**src/rtl/keypad_pkg.sv**
```systemverilog
// keypad_pkg: key codes shared by the keypad scanner and the decode/display
// logic. A code is the one-hot vector bit (4*col_idx + row_idx).
package keypad_pkg;

  localparam int NUM_COLS = 4;
  localparam int NUM_ROWS = 4;
  localparam int KEY_W    = NUM_COLS * NUM_ROWS;

  localparam logic [KEY_W-1:0] NO_KEY        = 16'h0000;
  localparam logic [KEY_W-1:0] KEY_ENTER     = 16'h0001;
  localparam logic [KEY_W-1:0] KEY_0         = 16'h0008;
  localparam logic [KEY_W-1:0] KEY_1         = 16'h0080;
  localparam logic [KEY_W-1:0] KEY_2         = 16'h0040;
  localparam logic [KEY_W-1:0] KEY_3         = 16'h0020;
  localparam logic [KEY_W-1:0] KEY_4         = 16'h0800;
  localparam logic [KEY_W-1:0] KEY_5         = 16'h0400;
  localparam logic [KEY_W-1:0] KEY_6         = 16'h0200;
  localparam logic [KEY_W-1:0] KEY_7         = 16'h8000;
  localparam logic [KEY_W-1:0] KEY_8         = 16'h4000;
  localparam logic [KEY_W-1:0] KEY_9         = 16'h2000;
  localparam logic [KEY_W-1:0] KEY_CLR_ALL   = 16'h0100;
  localparam logic [KEY_W-1:0] KEY_CLR_ENTRY = 16'h1000;

  // Exactly one bit set: nonzero and clearing the lowest set bit leaves zero.
  function automatic logic is_onehot(input logic [KEY_W-1:0] v);
    return (v != '0) && ((v & (v - 1'b1)) == '0);
  endfunction

endpackage

```
**src/rtl/keypad_debounce.sv**
```systemverilog
// keypad_debounce: whole-frame debouncer.
//   clk, rst       clock, synchronous active-high reset
//   frame_vld      one-cycle strobe, a complete raw frame is on 'frame'
//   frame          16-bit raw key frame (1 = pressed)
//   onehot         debounced key code, NO_KEY for none / multi-key
//   key_event      one-cycle pulse whenever onehot changes
module keypad_debounce
  import keypad_pkg::*;
#(
  parameter int DEBOUNCE_FRAMES = 4
) (
  input  logic             clk,
  input  logic             rst,
  input  logic             frame_vld,
  input  logic [KEY_W-1:0] frame,
  output logic [KEY_W-1:0] onehot,
  output logic             key_event
);

  localparam logic [3:0] DF = 4'(DEBOUNCE_FRAMES);

  logic [KEY_W-1:0] prev;
  logic [3:0]       stab, stab_nxt;
  logic [KEY_W-1:0] cand;

  always_comb begin
    stab_nxt = stab;
    if (frame == prev) begin
      if (stab < DF) stab_nxt = stab + 4'd1;
    end else begin
      stab_nxt = 4'd1;
    end
    // Ghost / multi-key frames collapse to no key.
    cand = is_onehot(frame) ? frame : NO_KEY;
  end

  always_ff @(posedge clk) begin
    if (rst) begin
      prev      <= '0;
      stab      <= '0;
      onehot    <= NO_KEY;
      key_event <= 1'b0;
    end else begin
      key_event <= 1'b0;
      if (frame_vld) begin
        prev <= frame;
        stab <= stab_nxt;
        // Saturated counter re-evaluates every frame; only a real change updates.
        if (stab_nxt == DF && cand != onehot) begin
          onehot    <= cand;
          key_event <= 1'b1;
        end
      end
    end
  end

endmodule

```
**src/rtl/keypad_scan.sv**
```systemverilog
// keypad_scan: 4x4 matrix keypad scanner.
//   clk, rst   clock, synchronous active-high reset
//   row        matrix rows, async, active-low
//   col        matrix columns, active-low, one low at a time
//   onehot     debounced one-hot key code (bit 4*col+row)
//   key_event  one-cycle pulse on every onehot change
module keypad_scan
  import keypad_pkg::*;
#(
  parameter int SCAN_DIV        = 50000,
  parameter int DEBOUNCE_FRAMES = 4
) (
  input  logic                clk,
  input  logic                rst,
  input  logic [NUM_ROWS-1:0] row,
  output logic [NUM_COLS-1:0] col,
  output logic [KEY_W-1:0]    onehot,
  output logic                key_event
);

  localparam int CW = $clog2(SCAN_DIV);

  logic [CW-1:0]       cnt;
  logic [1:0]          col_idx;
  logic [NUM_ROWS-1:0] row_m, row_s;
  logic [11:0]         raw;       // columns 0..2; column 3 feeds the frame directly
  logic                sample;
  logic                frame_vld;
  logic [KEY_W-1:0]    frame;

  assign sample    = (cnt == CW'(SCAN_DIV - 1));
  assign frame_vld = sample && (col_idx == 2'd3);
  assign frame     = {~row_s, raw};

  always_ff @(posedge clk) begin
    if (rst) begin
      row_m   <= 4'hF;
      row_s   <= 4'hF;
      cnt     <= '0;
      col_idx <= '0;
      col     <= 4'b1110;
      raw     <= '0;
    end else begin
      row_m <= row;
      row_s <= row_m;
      if (sample) begin
        // Sample at end of dwell; the column moves on the same edge, so rows
        // had SCAN_DIV-1 cycles (less the synchronizer) to settle.
        cnt     <= '0;
        col_idx <= col_idx + 2'd1;
        col     <= {col[2:0], col[3]};
        if (col_idx != 2'd3) raw[{col_idx, 2'b00} +: 4] <= ~row_s;
      end else begin
        cnt <= cnt + 1'b1;
      end
    end
  end

  keypad_debounce #(.DEBOUNCE_FRAMES(DEBOUNCE_FRAMES)) u_deb (
    .clk       (clk),
    .rst       (rst),
    .frame_vld (frame_vld),
    .frame     (frame),
    .onehot    (onehot),
    .key_event (key_event)
  );

endmodule
```
**config.mk**
```make
export PLATFORM = asap7
export DESIGN_NAME = keypad_scan
export DESIGN_NICKNAME = d
export VERILOG_FILES = /design/src/rtl/keypad_pkg.sv /design/src/rtl/keypad_debounce.sv /design/src/rtl/keypad_scan.sv
export SDC_FILE = /design/constraint.sdc
export NUM_CORES = 1
export LEC_CHECK = 0
export BUFFER_PORTS_ARGS = -buffer_cell BUFx2_ASAP7_75t_R
export CORE_AREA = 2 2 14.1 14.3
export CORNER = BC
export DETAILED_ROUTE_END_ITERATION = 7
export DIE_AREA = 0 0 16.1 16.3
export HOLD_SLACK_MARGIN = 10.0
export REMOVE_ABC_BUFFERS = 1
export SYNTH_ARGS = -nofsm -noshare
export SYNTH_HDL_FRONTEND = slang
export SYNTH_SLANG_ARGS = --single-unit
```
**constraint.sdc**
```tcl
# times in ps, capacitances in fF
create_clock -name clk -period 700 [get_ports clk]
set_input_delay 140 -clock clk [delete_from_list [all_inputs] [get_ports clk]]
set_output_delay 140 -clock clk [all_outputs]
set_load 10 [all_outputs]
```
After elaboration in Yosys (flattened, before gate mapping):

Cells that the tools add are included.

* register bits after elaboration: 79
* input port bits: 6
* output and inout bits: 21

* add/sub/neg operators: 5
* order comparisons: 1
* equal/unequal tests: 6
* shifts and indexed selects: 2
* mux-type cells: 5
* bitwise gates (word level): 3
* reductions and logical operators: 9

Operators with widths (count)
* $add A16 B1 Y16 const B: 1
* $and A16 B16 Y16: 1
* $eq A16 B16 Y1: 1
* $eq A16 B16 Y1 const B: 1
* $logic_not A16 Y1: 1
* $mux W16: 1
* $ne A16 B16 Y1: 1
* $reduce_bool A16 Y1: 1
* $sub A16 B1 Y16 const B: 1
* $bwmux W12: 1
* $shift A4 B6 Y12 const A: 1
* $shiftx A4 B6 Y12: 1
* $mux W4: 2
* $neg A4 Y6: 1
* $add A4 B1 Y4 const B: 1
* $eq A4 B3 Y1 const B: 1
* $lt A4 B3 Y1 const B: 1
* $not A4 Y4: 1
* $reduce_and A2 Y1: 2
* $reduce_or A2 Y1: 2
* $logic_and A1 B1 Y1: 3
* $add A2 B1 Y2 const B: 1
* $eq A2 B2 Y1 const B: 1
* $ne A2 B2 Y1 const B: 1
* 2 further kinds: 2

Depth between registers and ports, before layout:

Gate-level depths: netlist of the first run.

* word-level depth: 9
* mapped depth: 11
* depth with buffers taken out: 9

By module:

A second synthesis of the first run with hierarchy kept.

* cell total of the unflattened synthesis: 481
* area, all modules: 62.388 um2

Modules (own cells, without submodules)
* keypad_debounce: times used 1, cells an instance 293, area each 36.756 um2, sequential area each 10.789 um2
* keypad_scan: times used 1, cells an instance 188, area each 25.632 um2, sequential area each 12.247 um2

Worst setup path before layout of the first run:

Ideal clock, no wire load.

* path type: flip-flop to flip-flop
* start: register raw[3]
* end: register u_deb.onehot[0]
* data arrival time: 294.2 ps
* path slack: 390.5 ps
* stages on the path, launching flop included: 12
* cell sequence: DFFHQNx1 -> BUFx6f -> AND5x2 -> AND4x1 -> XNOR2x2 -> OA211x2 -> AO21x1 -> AOI22x1 -> AND5x2 -> NOR2x2 -> BUFx12f -> OAI21x1

* word-level cells in the longest chain between the ends: 8

RTL lines
* from (decl): RTL line keypad_scan.sv:26 `logic [11:0] raw;`
* from (signal, indexed assignment): RTL line keypad_scan.sv:52 `if (col_idx != 2'd3) raw[{col_idx, 2'b00} +: 4] <= ~row_s;`
* $sub A16 B1 Y16: RTL line keypad_pkg.sv:26 `return (v != '0) && ((v & (v - 1'b1)) == '0);`
* $and A16 B16 Y16: RTL line keypad_pkg.sv:26
* $logic_not A16 Y1: RTL line keypad_pkg.sv:26
* $logic_and A1 B1 Y1: RTL line keypad_pkg.sv:26
* $mux W16: RTL line keypad_debounce.sv:34 `cand = is_onehot(frame) ? frame : NO_KEY;`
* $ne A16 B16 Y1: RTL line keypad_debounce.sv:49 `if (stab_nxt == DF && cand != onehot) begin`
* $logic_and A1 B1 Y1: RTL line keypad_debounce.sv:49
* $reduce_and A2 Y1 (no source line)
* to (signal assigned): RTL line keypad_debounce.sv:50 `onehot <= cand;`
* to (decl): RTL line keypad_debounce.sv:16 `output logic [KEY_W-1:0] onehot,`

Parallel ways exist; a longest one is shown, timed or not.
A chain may end at the register's enable or synchronous reset.

Worst setup path after layout of the first run:

* start: register raw[3]
* end: register u_deb.onehot[6]

Same word-level chain as after synthesis.

==> key figures, run 1 <==
Outcome
  – Status: completed

Routing
  – DRC: 0
  – Drt wl/cell: 2.04 µm
  – DRT antenna net count: 0
  – DR pass1 iterations: 4
  – Via count: 4318
  – Final wirelength: 1.22 mm
  – WL M3: 563 µm
  – Detailed-routing wirelength on M2: 541 µm
  – DR iter-0 viols: 103
  – M4 Wirelength: 82 µm
  – Vias per inst: 7.23

Timing
  – TNS Setup: 0 ps
  – Worst-margin pin slew: 216 ps
  – Setup violators final: 0
  – Clock skew: 3.32 ps
  – Slew Limit Fails: 0
  – RSZ-0062 raised after global routing: false
  – Max-slew headroom: 32.5%
  – Final hold vios: 0
  – F_max: 2.68 GHz
  – Post-route minimum period: 373 ps
  – Tcrit/Tclk final: 53.3%

Layout
  – Ratio of cells with drive above 1 in the final layout: 32.4%
  – Layout fillers: 752
  – Final instance area: 68.4 µm²
  – Nets@finish: 510
  – Fin cells: 597
  – Final core occ: 47.8%
  – Area of the multi-input gates: 36.0 µm²
  – Sequential cell area: 23.0 µm²
  – Ant diodes: 0
  – Synthesis-to-finish area growth: 6.35%

Run
  – Maxcap violations: 0

Global route
  – GRT Residual Overflow: 0
  – Gr usage total: 5.70%
  – Number of global-route vias before repair: 3907
  – Global-route wire length before repair: 1.96 mm
  – Largest net degree at the start of global routing: 42

Floorplan
  – Horiz. Die Dim: 16.1 µm
  – Height of the die: 16.3 µm
  – Placement Rows: 44
  – Die area: 262 µm²
  – Ports: 27
  – Core Area: 143 µm²
  – Initial core utilization: 45.0%

Power and ir drop
  – VDD IR max: 1.68 mV
  – Power Density: 4880 nW/µm²
  – Leakage power: 46.7 nW
  – Power Total: 0.334 mW

Critical path
  – Worst setup EP type: register
  – CP max stage delay: 65 ps
  – Worst path slowest cell: DFFHQNx1
  – Crit Path Class: register to register
  – CP startpoint: raw[3]
  – CP max FO: 17
  – Reg2Reg Setup Slack: 327 ps
  – FF-to-FF End: u_deb.onehot[6]
  – CP arrival: 409 ps
  – R2R depth: 9
  – CP Data Required Time: 736 ps
  – Crit start category: register
  – Critical Path Most Common Cell: AND5x2
  – Worst path cell trace: AND5x2 -> AND4x1 -> XNOR2x2 -> OA211x2 -> AO21x1 -> AOI22x1 -> AND5x2 -> NOR2x2 -> OAI21x1
  – R2r startpoint: raw[3]

Synthesis
  – Largest family of logic cells by synthesized area: simple AND/OR/NAND/NOR gates
  – Asr flop ratio synth: 0%
  – Main synth FF type: DFFHQNx1
  – Xor/xnor share of the synthesized area: 6.98%
  – Area of the mapped netlist: 64.3 µm²
  – Mapped Cells: 503
  – Synthesized flop and latch total: 79
  – Post-Syn Area per Cell: 0.128 µm²
  – Post-synthesis adder-cell area fraction: 0%
  – Simple-Gate Fraction of Synth Area: 31.0%
  – Register area share after synthesis: 35.8%
  – Complex-gate fraction of the synthesized area: 18.0%
  – Unique masters post-synth: 38
  – Synth warn: 1

Clocking
  – CTS sink cnt: 79
  – Total CTS buffers: 9
  – Clk buf depth: 2
  – Post-CTS Setup Bufs: 0
  – H-tree depth reported by CTS: 3
  – CTS tree: built
  – Reg clk slew, reported paths: 21 ps
  – Worst-Skew Late Latency: 49 ps
  – Post-CTS Hold Fix Bufs: 0
  – Resized Gates After CTS: 0
  – CTS root buf: BUFx4

Placement
  – Area after DPL: 65.7 µm²
  – Placed wire-length estimate: 862 µm
  – Number of port buffers: 26
  – Dpl cells: 581
  – Final Wtd Congestion: 0.558

Hold path
  – Hold Startpoint: row_m[0]
  – Worst Hold End: row_s[0]
  – Hold Path Depth: 1
  – Type of the worst min-delay path: register to register
synthesized netlist by cell type, types with 4 or more instances:
library cell	count	share of area [%]
AND2x2	13	1.8
AND3x1	21	2.9
AND4x1	7	1.1
AO21x1	18	2.4
BUFx2	30	3.4
DFFHQNx1	79	36
INVx1	51	3.5
NAND2x1	61	8.3
NOR2x1	5	0.68
OA211x2	41	7.4
OA21x2	4	0.63
OAI21x1	21	3.8
OR2x2	28	3.8
OR3x1	26	3.5
OR4x1	35	5.6
OR5x1	4	0.73
XNOR2x2	12	3.0
XOR2x2	16	4.0
layout make-up:
type                    count  area share (%)
clock buffers              12            2.66
clock inverters             4            1.30
inverters                  51            3.26
multi-input cells         337            52.6
flip-flops and latches     79            33.7
well taps                  88            3.75
repair buffers             26            2.77
metal layers:
metal	part of all wire [%]	track usage (%)
M7	0	0
M6	0	0
M5	2.5	1.74
M4	6.7	1.83
M3	46	10.7
M2	44	13.5
registers in the layout, summed over array words and instances (netlist names):
name             count
u_deb.key_event      1
row_s                4
u_deb.stab           4
raw                 12
u_deb.prev          16
cnt                 16
row_m                4
u_deb.onehot        16
col_idx              2
col                  4
stage by stage:
| step | setup slack (ps) | hold slack [ps] |
|---|---|---|
| 2_1_floorplan | 367 | 30.4 |
| 3_3_place_gp | 337 | 30.6 |
| 3_5_place_dp | 336 | 30.6 |
| 4_1_cts | 334 | 28.5 |
| 5_1_grt | 317 | 29.2 |
| 6_report | 327 | 28.2 |
placed cells by master, fill, tap and decap left out, drive strengths merged, types with 7 or more instances in the layout:
cell type / instances
AO21: 18
DFFHQN: 79
XOR2: 16
NAND2: 61
OR2: 28
AND3: 22
OA211: 41
BUF: 38
OR3: 27
XNOR2: 12
AND2: 13
AND4: 7
OR4: 35
INV: 53
OAI21: 21
report_power, final:
group / total [mW] / internal [mW] / switching (mW)
clock network: 0.145 / 0.0745 / 0.0704
logic: 0.0167 / 0.00681 / 0.00987
registers: 0.172 / 0.170 / 0.00216
critical path, delay by kind of cell, from the launching register on:
| kind | cells | cell delay (ps) |
|---|---|---|
| and+or+nand+nor | 4 | 163 |
| AOI/OAI and AO/OA | 4 | 83 |
| DFF | 1 | 65 |
| xor gates and xnor gates | 1 | 34 |
worst max path at each step:
stage	endpoint	slack, ps	cells past startpoint
global route	u_deb.onehot[6]	317	9
global placement	u_deb.key_event	337	9
CTS	u_deb.onehot[6]	334	9
finish	u_deb.onehot[6]	327	9
floorplan	u_deb.key_event	367	9
detailed placement	u_deb.key_event	336	9
logic make-up (layout without fill, tap and decap cells):
group | Yosys count | count (layout)
and+or+nand+nor | 210 | 210
DFF | 79 | 79
buffers and inverters | 87 | 93
xor gates and xnor gates | 28 | 28
AOI/OAI and AO/OA | 99 | 99
Power figures use the tool's default switching activity.
==> inputs of run 2 (changes only) <==
--- a/config.mk
+++ b/config.mk
@@ -11,6 +11,7 @@
 export DETAILED_ROUTE_END_ITERATION = 7
 export DIE_AREA = 0 0 16.1 16.3
 export HOLD_SLACK_MARGIN = 10.0
+export PLACE_DENSITY = 0.65
 export REMOVE_ABC_BUFFERS = 1
 export SYNTH_ARGS = -nofsm -noshare
 export SYNTH_HDL_FRONTEND = slang
==> constraint.sdc (replaced) <==
# times in ps, capacitances in fF
create_clock -name clk -period 320 [get_ports clk]
set_input_delay 64 -clock clk [delete_from_list [all_inputs] [get_ports clk]]
set_output_delay 64 -clock clk [all_outputs]
set_load 10 [all_outputs]
==> run 2 against run 1 <==
  * Critical path depth is 1 higher
  * Critical endpoint is now u_deb.onehot[1]
  * Fmax is 20% higher
  * Non-clock buffer count is 30 higher
  * Core utilization is 1.5 points higher
  * Clock skew is 0.052 ps higher
  * Clock-buffer cell count stayed put
  * Worst setup slack worse by 320 ps
  * Routed wire length is 5.3% higher
==> key figures, run 2 (synthesized netlist as in run 1, its figures left out) <==
Outcome
  – Status: completed

Power and ir drop
  – Power Density: 9810 nW/µm²
  – Leakage power: 50.5 nW
  – VDD IR max: 2.82 mV

Routing
  – DR iter-0 viols: 131
  – Final wirelength: 1.28 mm
  – WL M3: 613 µm
  – DR pass1 iterations: 4
  – Drt wl/cell: 2.05 µm
  – Top sig layer: M5
  – DRT antenna net count: 0
  – Vias per inst: 7.23
  – Detailed-routing wirelength on M2: 539 µm
  – M4 Wirelength: 91 µm
  – Via count: 4532
  – DRC: 0

Layout
  – Ant diodes: 0
  – Area of the multi-input gates: 36.0 µm²
  – Nets@finish: 540
  – Ratio of cells with drive above 1 in the final layout: 36.2%
  – Leading cell type in the layout, fill and taps excluded: DFFHQNx1
  – Synthesis-to-finish area growth: 9.75%
  – Top flop regs: cnt: 16 flops, u_deb.onehot: 16 flops, u_deb.prev: 16 flops
  – Sequential cell area: 23.0 µm²
  – Layout fillers: 729
  – Final instance area: 70.6 µm²
  – Most frequent cells in the layout: DFFHQNx1 (79), NAND2x1 (61), INVx1 (51), OA211x2 (41), OR4x1 (35)

Clocking
  – Total CTS buffers: 9
  – Reg clk slew, reported paths: 20 ps
  – CTS sink cnt: 79
  – CTS root buf: BUFx4
  – CTS tree: built
  – Clk buf depth: 2
  – Post-CTS Hold Fix Bufs: 0
  – Worst-Skew Late Latency: 49 ps
  – H-tree depth reported by CTS: 3

Critical path
  – Top delay family on crit path: simple AND/OR/NAND/NOR gates
  – Worst path slowest cell: DFFHQNx1
  – Worst setup EP type: register
  – Buffers and inverters on the worst path: 1
  – CP Data Required Time: 357 ps
  – Critical Path Most Common Cell: AND5x2
  – Crit Path Class: register to register
  – CP arrival: 347 ps
  – Worst path cell trace: AND5x2 -> AND4x1 -> XNOR2x2 -> OA211x2 -> AO21x1 -> AOI22x1 -> AND5x2 -> NOR2x2 -> BUFx6f -> OAI21x1
  – Crit start category: register
  – CP max FO: 15
  – CP max stage delay: 53 ps

Timing
  – Worst-margin pin slew: 95.7 ps
  – Slew Limit Fails: 0
  – Tcrit/Tclk final: 96.8%
  – RSZ-0062 raised after global routing: false
  – Clock skew: 3.37 ps
  – Worst setup margin: 10.4 ps
  – TNS Setup: 0 ps
  – Post-route minimum period: 310 ps
  – F_max: 3.23 GHz
  – Final hold vios: 0
  – Max-slew headroom: 70.1%
  – Setup violators final: 0

Placement
  – Place WS: 11.6 ps
  – Final Wtd Congestion: 0.579
  – Number of port buffers: 26
  – Placed wire-length estimate: 935 µm
  – Area after DPL: 68.2 µm²

Floorplan
  – Die area: 262 µm²
  – Ports: 27
  – Horiz. Die Dim: 16.1 µm
  – Placement Rows: 44
  – Initial core utilization: 45.0%
  – Height of the die: 16.3 µm
  – Core Area: 143 µm²

Global route
  – GRT Residual Overflow: 0
  – Gr usage total: 5.90%
  – Number of global-route vias before repair: 4086
  – Largest net degree at the start of global routing: 42
  – Global-route wire length before repair: 2.02 mm

Hold path
  – Type of the worst min-delay path: input pin to register

Run
  – Maxcap violations: 0
[run 2: changes by cell type in the layout (fill, tap and decap cells not counted)]
cell	change
BUFx3	+28
INVx3	+1
BUFx6f	+2
CKINVDCx6p67	-1
BUFx4f	+1
BUFx12	-2
BUFx2	+1
[run 2: per-stage QoR]
stage / utilization (%) / hold WS, ps / std cells / total power, mW
6_report: 49.3 / 26.3 / 627 / 0.693
5_1_grt: 49.3 / 23.0 / 627 / 0.708
4_1_cts: 49.2 / 24.4 / 625 / 0.696
3_5_place_dp: 47.7 / 30.6 / 609 / 0.431
3_3_place_gp: 47.7 / 30.5 / 609 / 0.431
2_1_floorplan: - / 30.4 / 467 / 0.420
[run 2: final timing paths]
path,start,to,slack (ps),cells after the start
hold reg to reg,row_m[3],row_s[3],31,1
hold / removal,row[3],row_m[3],26,2
setup reg to reg,raw[0],u_deb.onehot[1],10,10
setup / recovery,raw[0],u_deb.onehot[1],10,10
[run 2: report_power, final]
part / switching, mW / total, mW / internal [mW]
Clock: 0.146 / 0.276 / 0.130
Sequential: 0.00369 / 0.376 / 0.372
Combinational: 0.0233 / 0.0407 / 0.0174
[run 2: final cells by class]
class	instances	share of cell area (%)
multi-input cells	337	50.9
flip-flops and latches	79	32.6
repair buffers	56	6.57
well taps	88	3.64
inverters	51	3.16
clock buffers	12	2.19
clock inverters	4	0.868
[run 2: timing repair]
action	CTS	global route
endpoints found under the setup margin	0	7
resized for setup	0	0
setup buffers	0	2
endpoints found under the hold margin	0	0
[run 2: metal layers]
| metal | track usage, % | up-vias |
|---|---|---|
| M3 | 11.6 | 226 |
| M2 | 13.4 | 2462 |
| M4 | 1.43 | 40 |
| M7 | 0 | - |
| M6 | 0 | 0 |
| M5 | 2.17 | 0 |
| M1 | - | 1804 |
==> inputs of run 3 (changes only) <==
--- a/config.mk
+++ b/config.mk
@@ -11,7 +11,7 @@
 export DETAILED_ROUTE_END_ITERATION = 7
 export DIE_AREA = 0 0 16.1 16.3
 export HOLD_SLACK_MARGIN = 10.0
-export PLACE_DENSITY = 0.65
+export PLACE_DENSITY = 0.66
 export REMOVE_ABC_BUFFERS = 1
 export SYNTH_ARGS = -nofsm -noshare
 export SYNTH_HDL_FRONTEND = slang
==> run 3 against run 2 <==
  * Critical path depth is 1 higher
  * Worst hold slack worse by 1.1 ps
  * Register-to-register slack better by 5 ps
  * First-iteration DRC count is 34% lower
  * Final cell count is 0.64% lower
  * Via count is 1.3% lower
  * Critical endpoint is now u_deb.onehot[15]
  * Largest cell class unchanged
  * Largest power group unchanged
==> key figures, run 3 (synthesized netlist as in run 1, its figures left out) <==
Outcome
  – Status: completed

Routing
  – DR pass1 iterations: 4
  – Final wirelength: 1.27 mm
  – DR iter-0 viols: 86
  – Via count: 4472
  – DRT antenna net count: 0
  – Drt wl/cell: 2.03 µm
  – Vias per inst: 7.18
  – DRC: 0

Global route
  – GR Util M2: 13.3%
  – Largest net degree at the start of global routing: 34
  – M4 usage: 1.26%
  – Gr usage total: 5.95%
  – Number of global-route vias before repair: 4079
  – M3 usage in global routing: 11.9%
  – GRT Residual Overflow: 0
  – GR peak layer: M2
  – Global-route wire length before repair: 2.02 mm

Layout
  – Ant diodes: 0
  – Top flop regs: cnt: 16 flops, u_deb.onehot: 16 flops, u_deb.prev: 16 flops
  – Layout fillers: 733
  – Area of the multi-input gates: 36.0 µm²
  – Nets@finish: 536
  – Leading cell type in the layout, fill and taps excluded: DFFHQNx1
  – Ratio of cells with drive above 1 in the final layout: 35.7%
  – Synthesis-to-finish area growth: 10.5%
  – Sequential cell area: 23.0 µm²
  – Most frequent cells in the layout: DFFHQNx1 (79), NAND2x1 (61), INVx1 (51), OA211x2 (41), OR4x1 (35)

Power and ir drop
  – Comb power frac: 5.4%
  – Pint: 0.555 mW
  – Sequential share of power: 50.5%
  – Switching power: 0.188 mW
  – VDD IR max: 2.97 mV
  – Clock power share: 44.1%
  – Power Total: 0.744 mW
  – Leakage power: 50.3 nW
  – Power Density: 10500 nW/µm²
  – Net Sw Frac: 25.3%

Placement
  – Final Wtd Congestion: 0.595
  – Placed wire-length estimate: 925 µm
  – Number of port buffers: 26

Critical path
  – CP startpoint: raw[1]
  – Worst path cell trace: BUFx3 -> OA211x2 -> OA22x2 -> NAND3x1 -> AOI211x1 -> NAND2x1 -> OAI21x1 -> AND5x2 -> BUFx3 -> OR4x1 -> OAI21x1
  – Top delay family on crit path: simple AND/OR/NAND/NOR gates
  – Buffers and inverters on the worst path: 2
  – Crit Path Class: register to register
  – R2r startpoint: raw[1]
  – Worst setup EP type: register
  – CP max stage delay: 43 ps
  – CP Data Required Time: 359 ps
  – CP arrival: 344 ps
  – Crit start category: register
  – CP max FO: 16
  – Worst path slowest cell: DFFHQNx1

Timing
  – F_max: 3.28 GHz
  – Post-route minimum period: 305 ps
  – RSZ-0062 raised after global routing: false
  – Worst hold slack: 25.2 ps
  – Slew Limit Fails: 0
  – Clock skew: 3.52 ps
  – Final hold vios: 0
  – Worst-margin pin slew: 82.4 ps
  – Tcrit/Tclk final: 95.3%
  – Setup violators final: 0
  – Max-slew headroom: 74.2%
  – TNS Setup: 0 ps

Clocking
  – Post-CTS Hold Fix Bufs: 0
  – Worst-Skew Late Latency: 50 ps
  – CTS sink cnt: 79
  – H-tree depth reported by CTS: 3
  – Reg clk slew, reported paths: 22 ps
  – Total CTS buffers: 9
  – Clk buf depth: 2
  – CTS tree: built
  – CTS root buf: BUFx4

Hold path
  – Type of the worst min-delay path: input pin to register
  – Hold Startpoint: row[0]

Floorplan
  – Horiz. Die Dim: 16.1 µm
  – Height of the die: 16.3 µm
  – Die area: 262 µm²
  – Core Area: 143 µm²
  – Initial core utilization: 45.0%
  – Placement Rows: 44
  – Ports: 27

Run
  – Maxcap violations: 0
[run 3: cell types whose count changed in the layout (fill, tap and decap cells not counted), sizes merged]
cell,previous run,this run
BUF,68,63
CKINVDC,1,3
INV,54,53
[run 3: power by group through the flow]
stage / logic [mW] / registers [mW] / clock network, mW
2_1_floorplan: 0.0290 / 0.391 / 0
3_3_place_gp: 0.0395 / 0.391 / 0
3_5_place_dp: 0.0399 / 0.391 / 0
4_1_cts: 0.0399 / 0.376 / 0.332
5_1_grt: 0.0418 / 0.376 / 0.343
6_report: 0.0399 / 0.376 / 0.328
[run 3: area by class of cell]
type,instances,area share (%)
clock buffer,11,2.52
clock inverter,5,1.74
inverter,51,3.14
multi-input combinational,337,50.6
sequential,79,32.4
tap,88,3.61
timing repair buffer,52,5.95
[run 3: worst paths after layout]
| path | to | depth (start not counted) | slack [ps] |
|---|---|---|---|
| worst max-delay path | u_deb.onehot[15] | 11 | 15 |
| worst min-delay path | row_m[0] | 2 | 25 |
| worst max register to register | u_deb.onehot[15] | 11 | 15 |
| worst min register to register | row_s[0] | 1 | 29 |
[run 3: metrics by stage]
stage / utilization, % / area, µm² / worst slack [ps] / cells
after floorplan: - / 61.2 / -12.7 / 467
after global placement: 47.4 / 67.8 / 17.8 / 605
after detailed placement: 47.4 / 67.8 / 14.1 / 605
after CTS: 49.5 / 70.8 / 13.0 / 621
after global routing: 49.7 / 71.0 / 1.01 / 623
final: 49.7 / 71.0 / 15.1 / 623
[run 3: timing repair]
action                     CTS  global route
setup endpoints to repair    0             8
setup buffers                0             2
resized for setup            0             0
[run 3: layer usage]
| metal | part of all wire, % | up-vias | wire, µm |
|---|---|---|---|
| M1 | - | 1796 | - |
| M2 | 41 | 2388 | 515 |
| M3 | 49 | 248 | 616 |
| M4 | 7.2 | 38 | 91 |
| M5 | 3.2 | 2 | 40 |
| M6 | 0.079 | 0 | 1 |
| M7 | 0 | - | 0 |
[run 3: worst register-to-register path: cells and delay by family (launching register included)]
family                 cells  stage delay, ps
DFF                        1              43
buffers and inverters      2              47
and+or+nand+nor            4             108
AOI/OAI and AO/OA          5              97
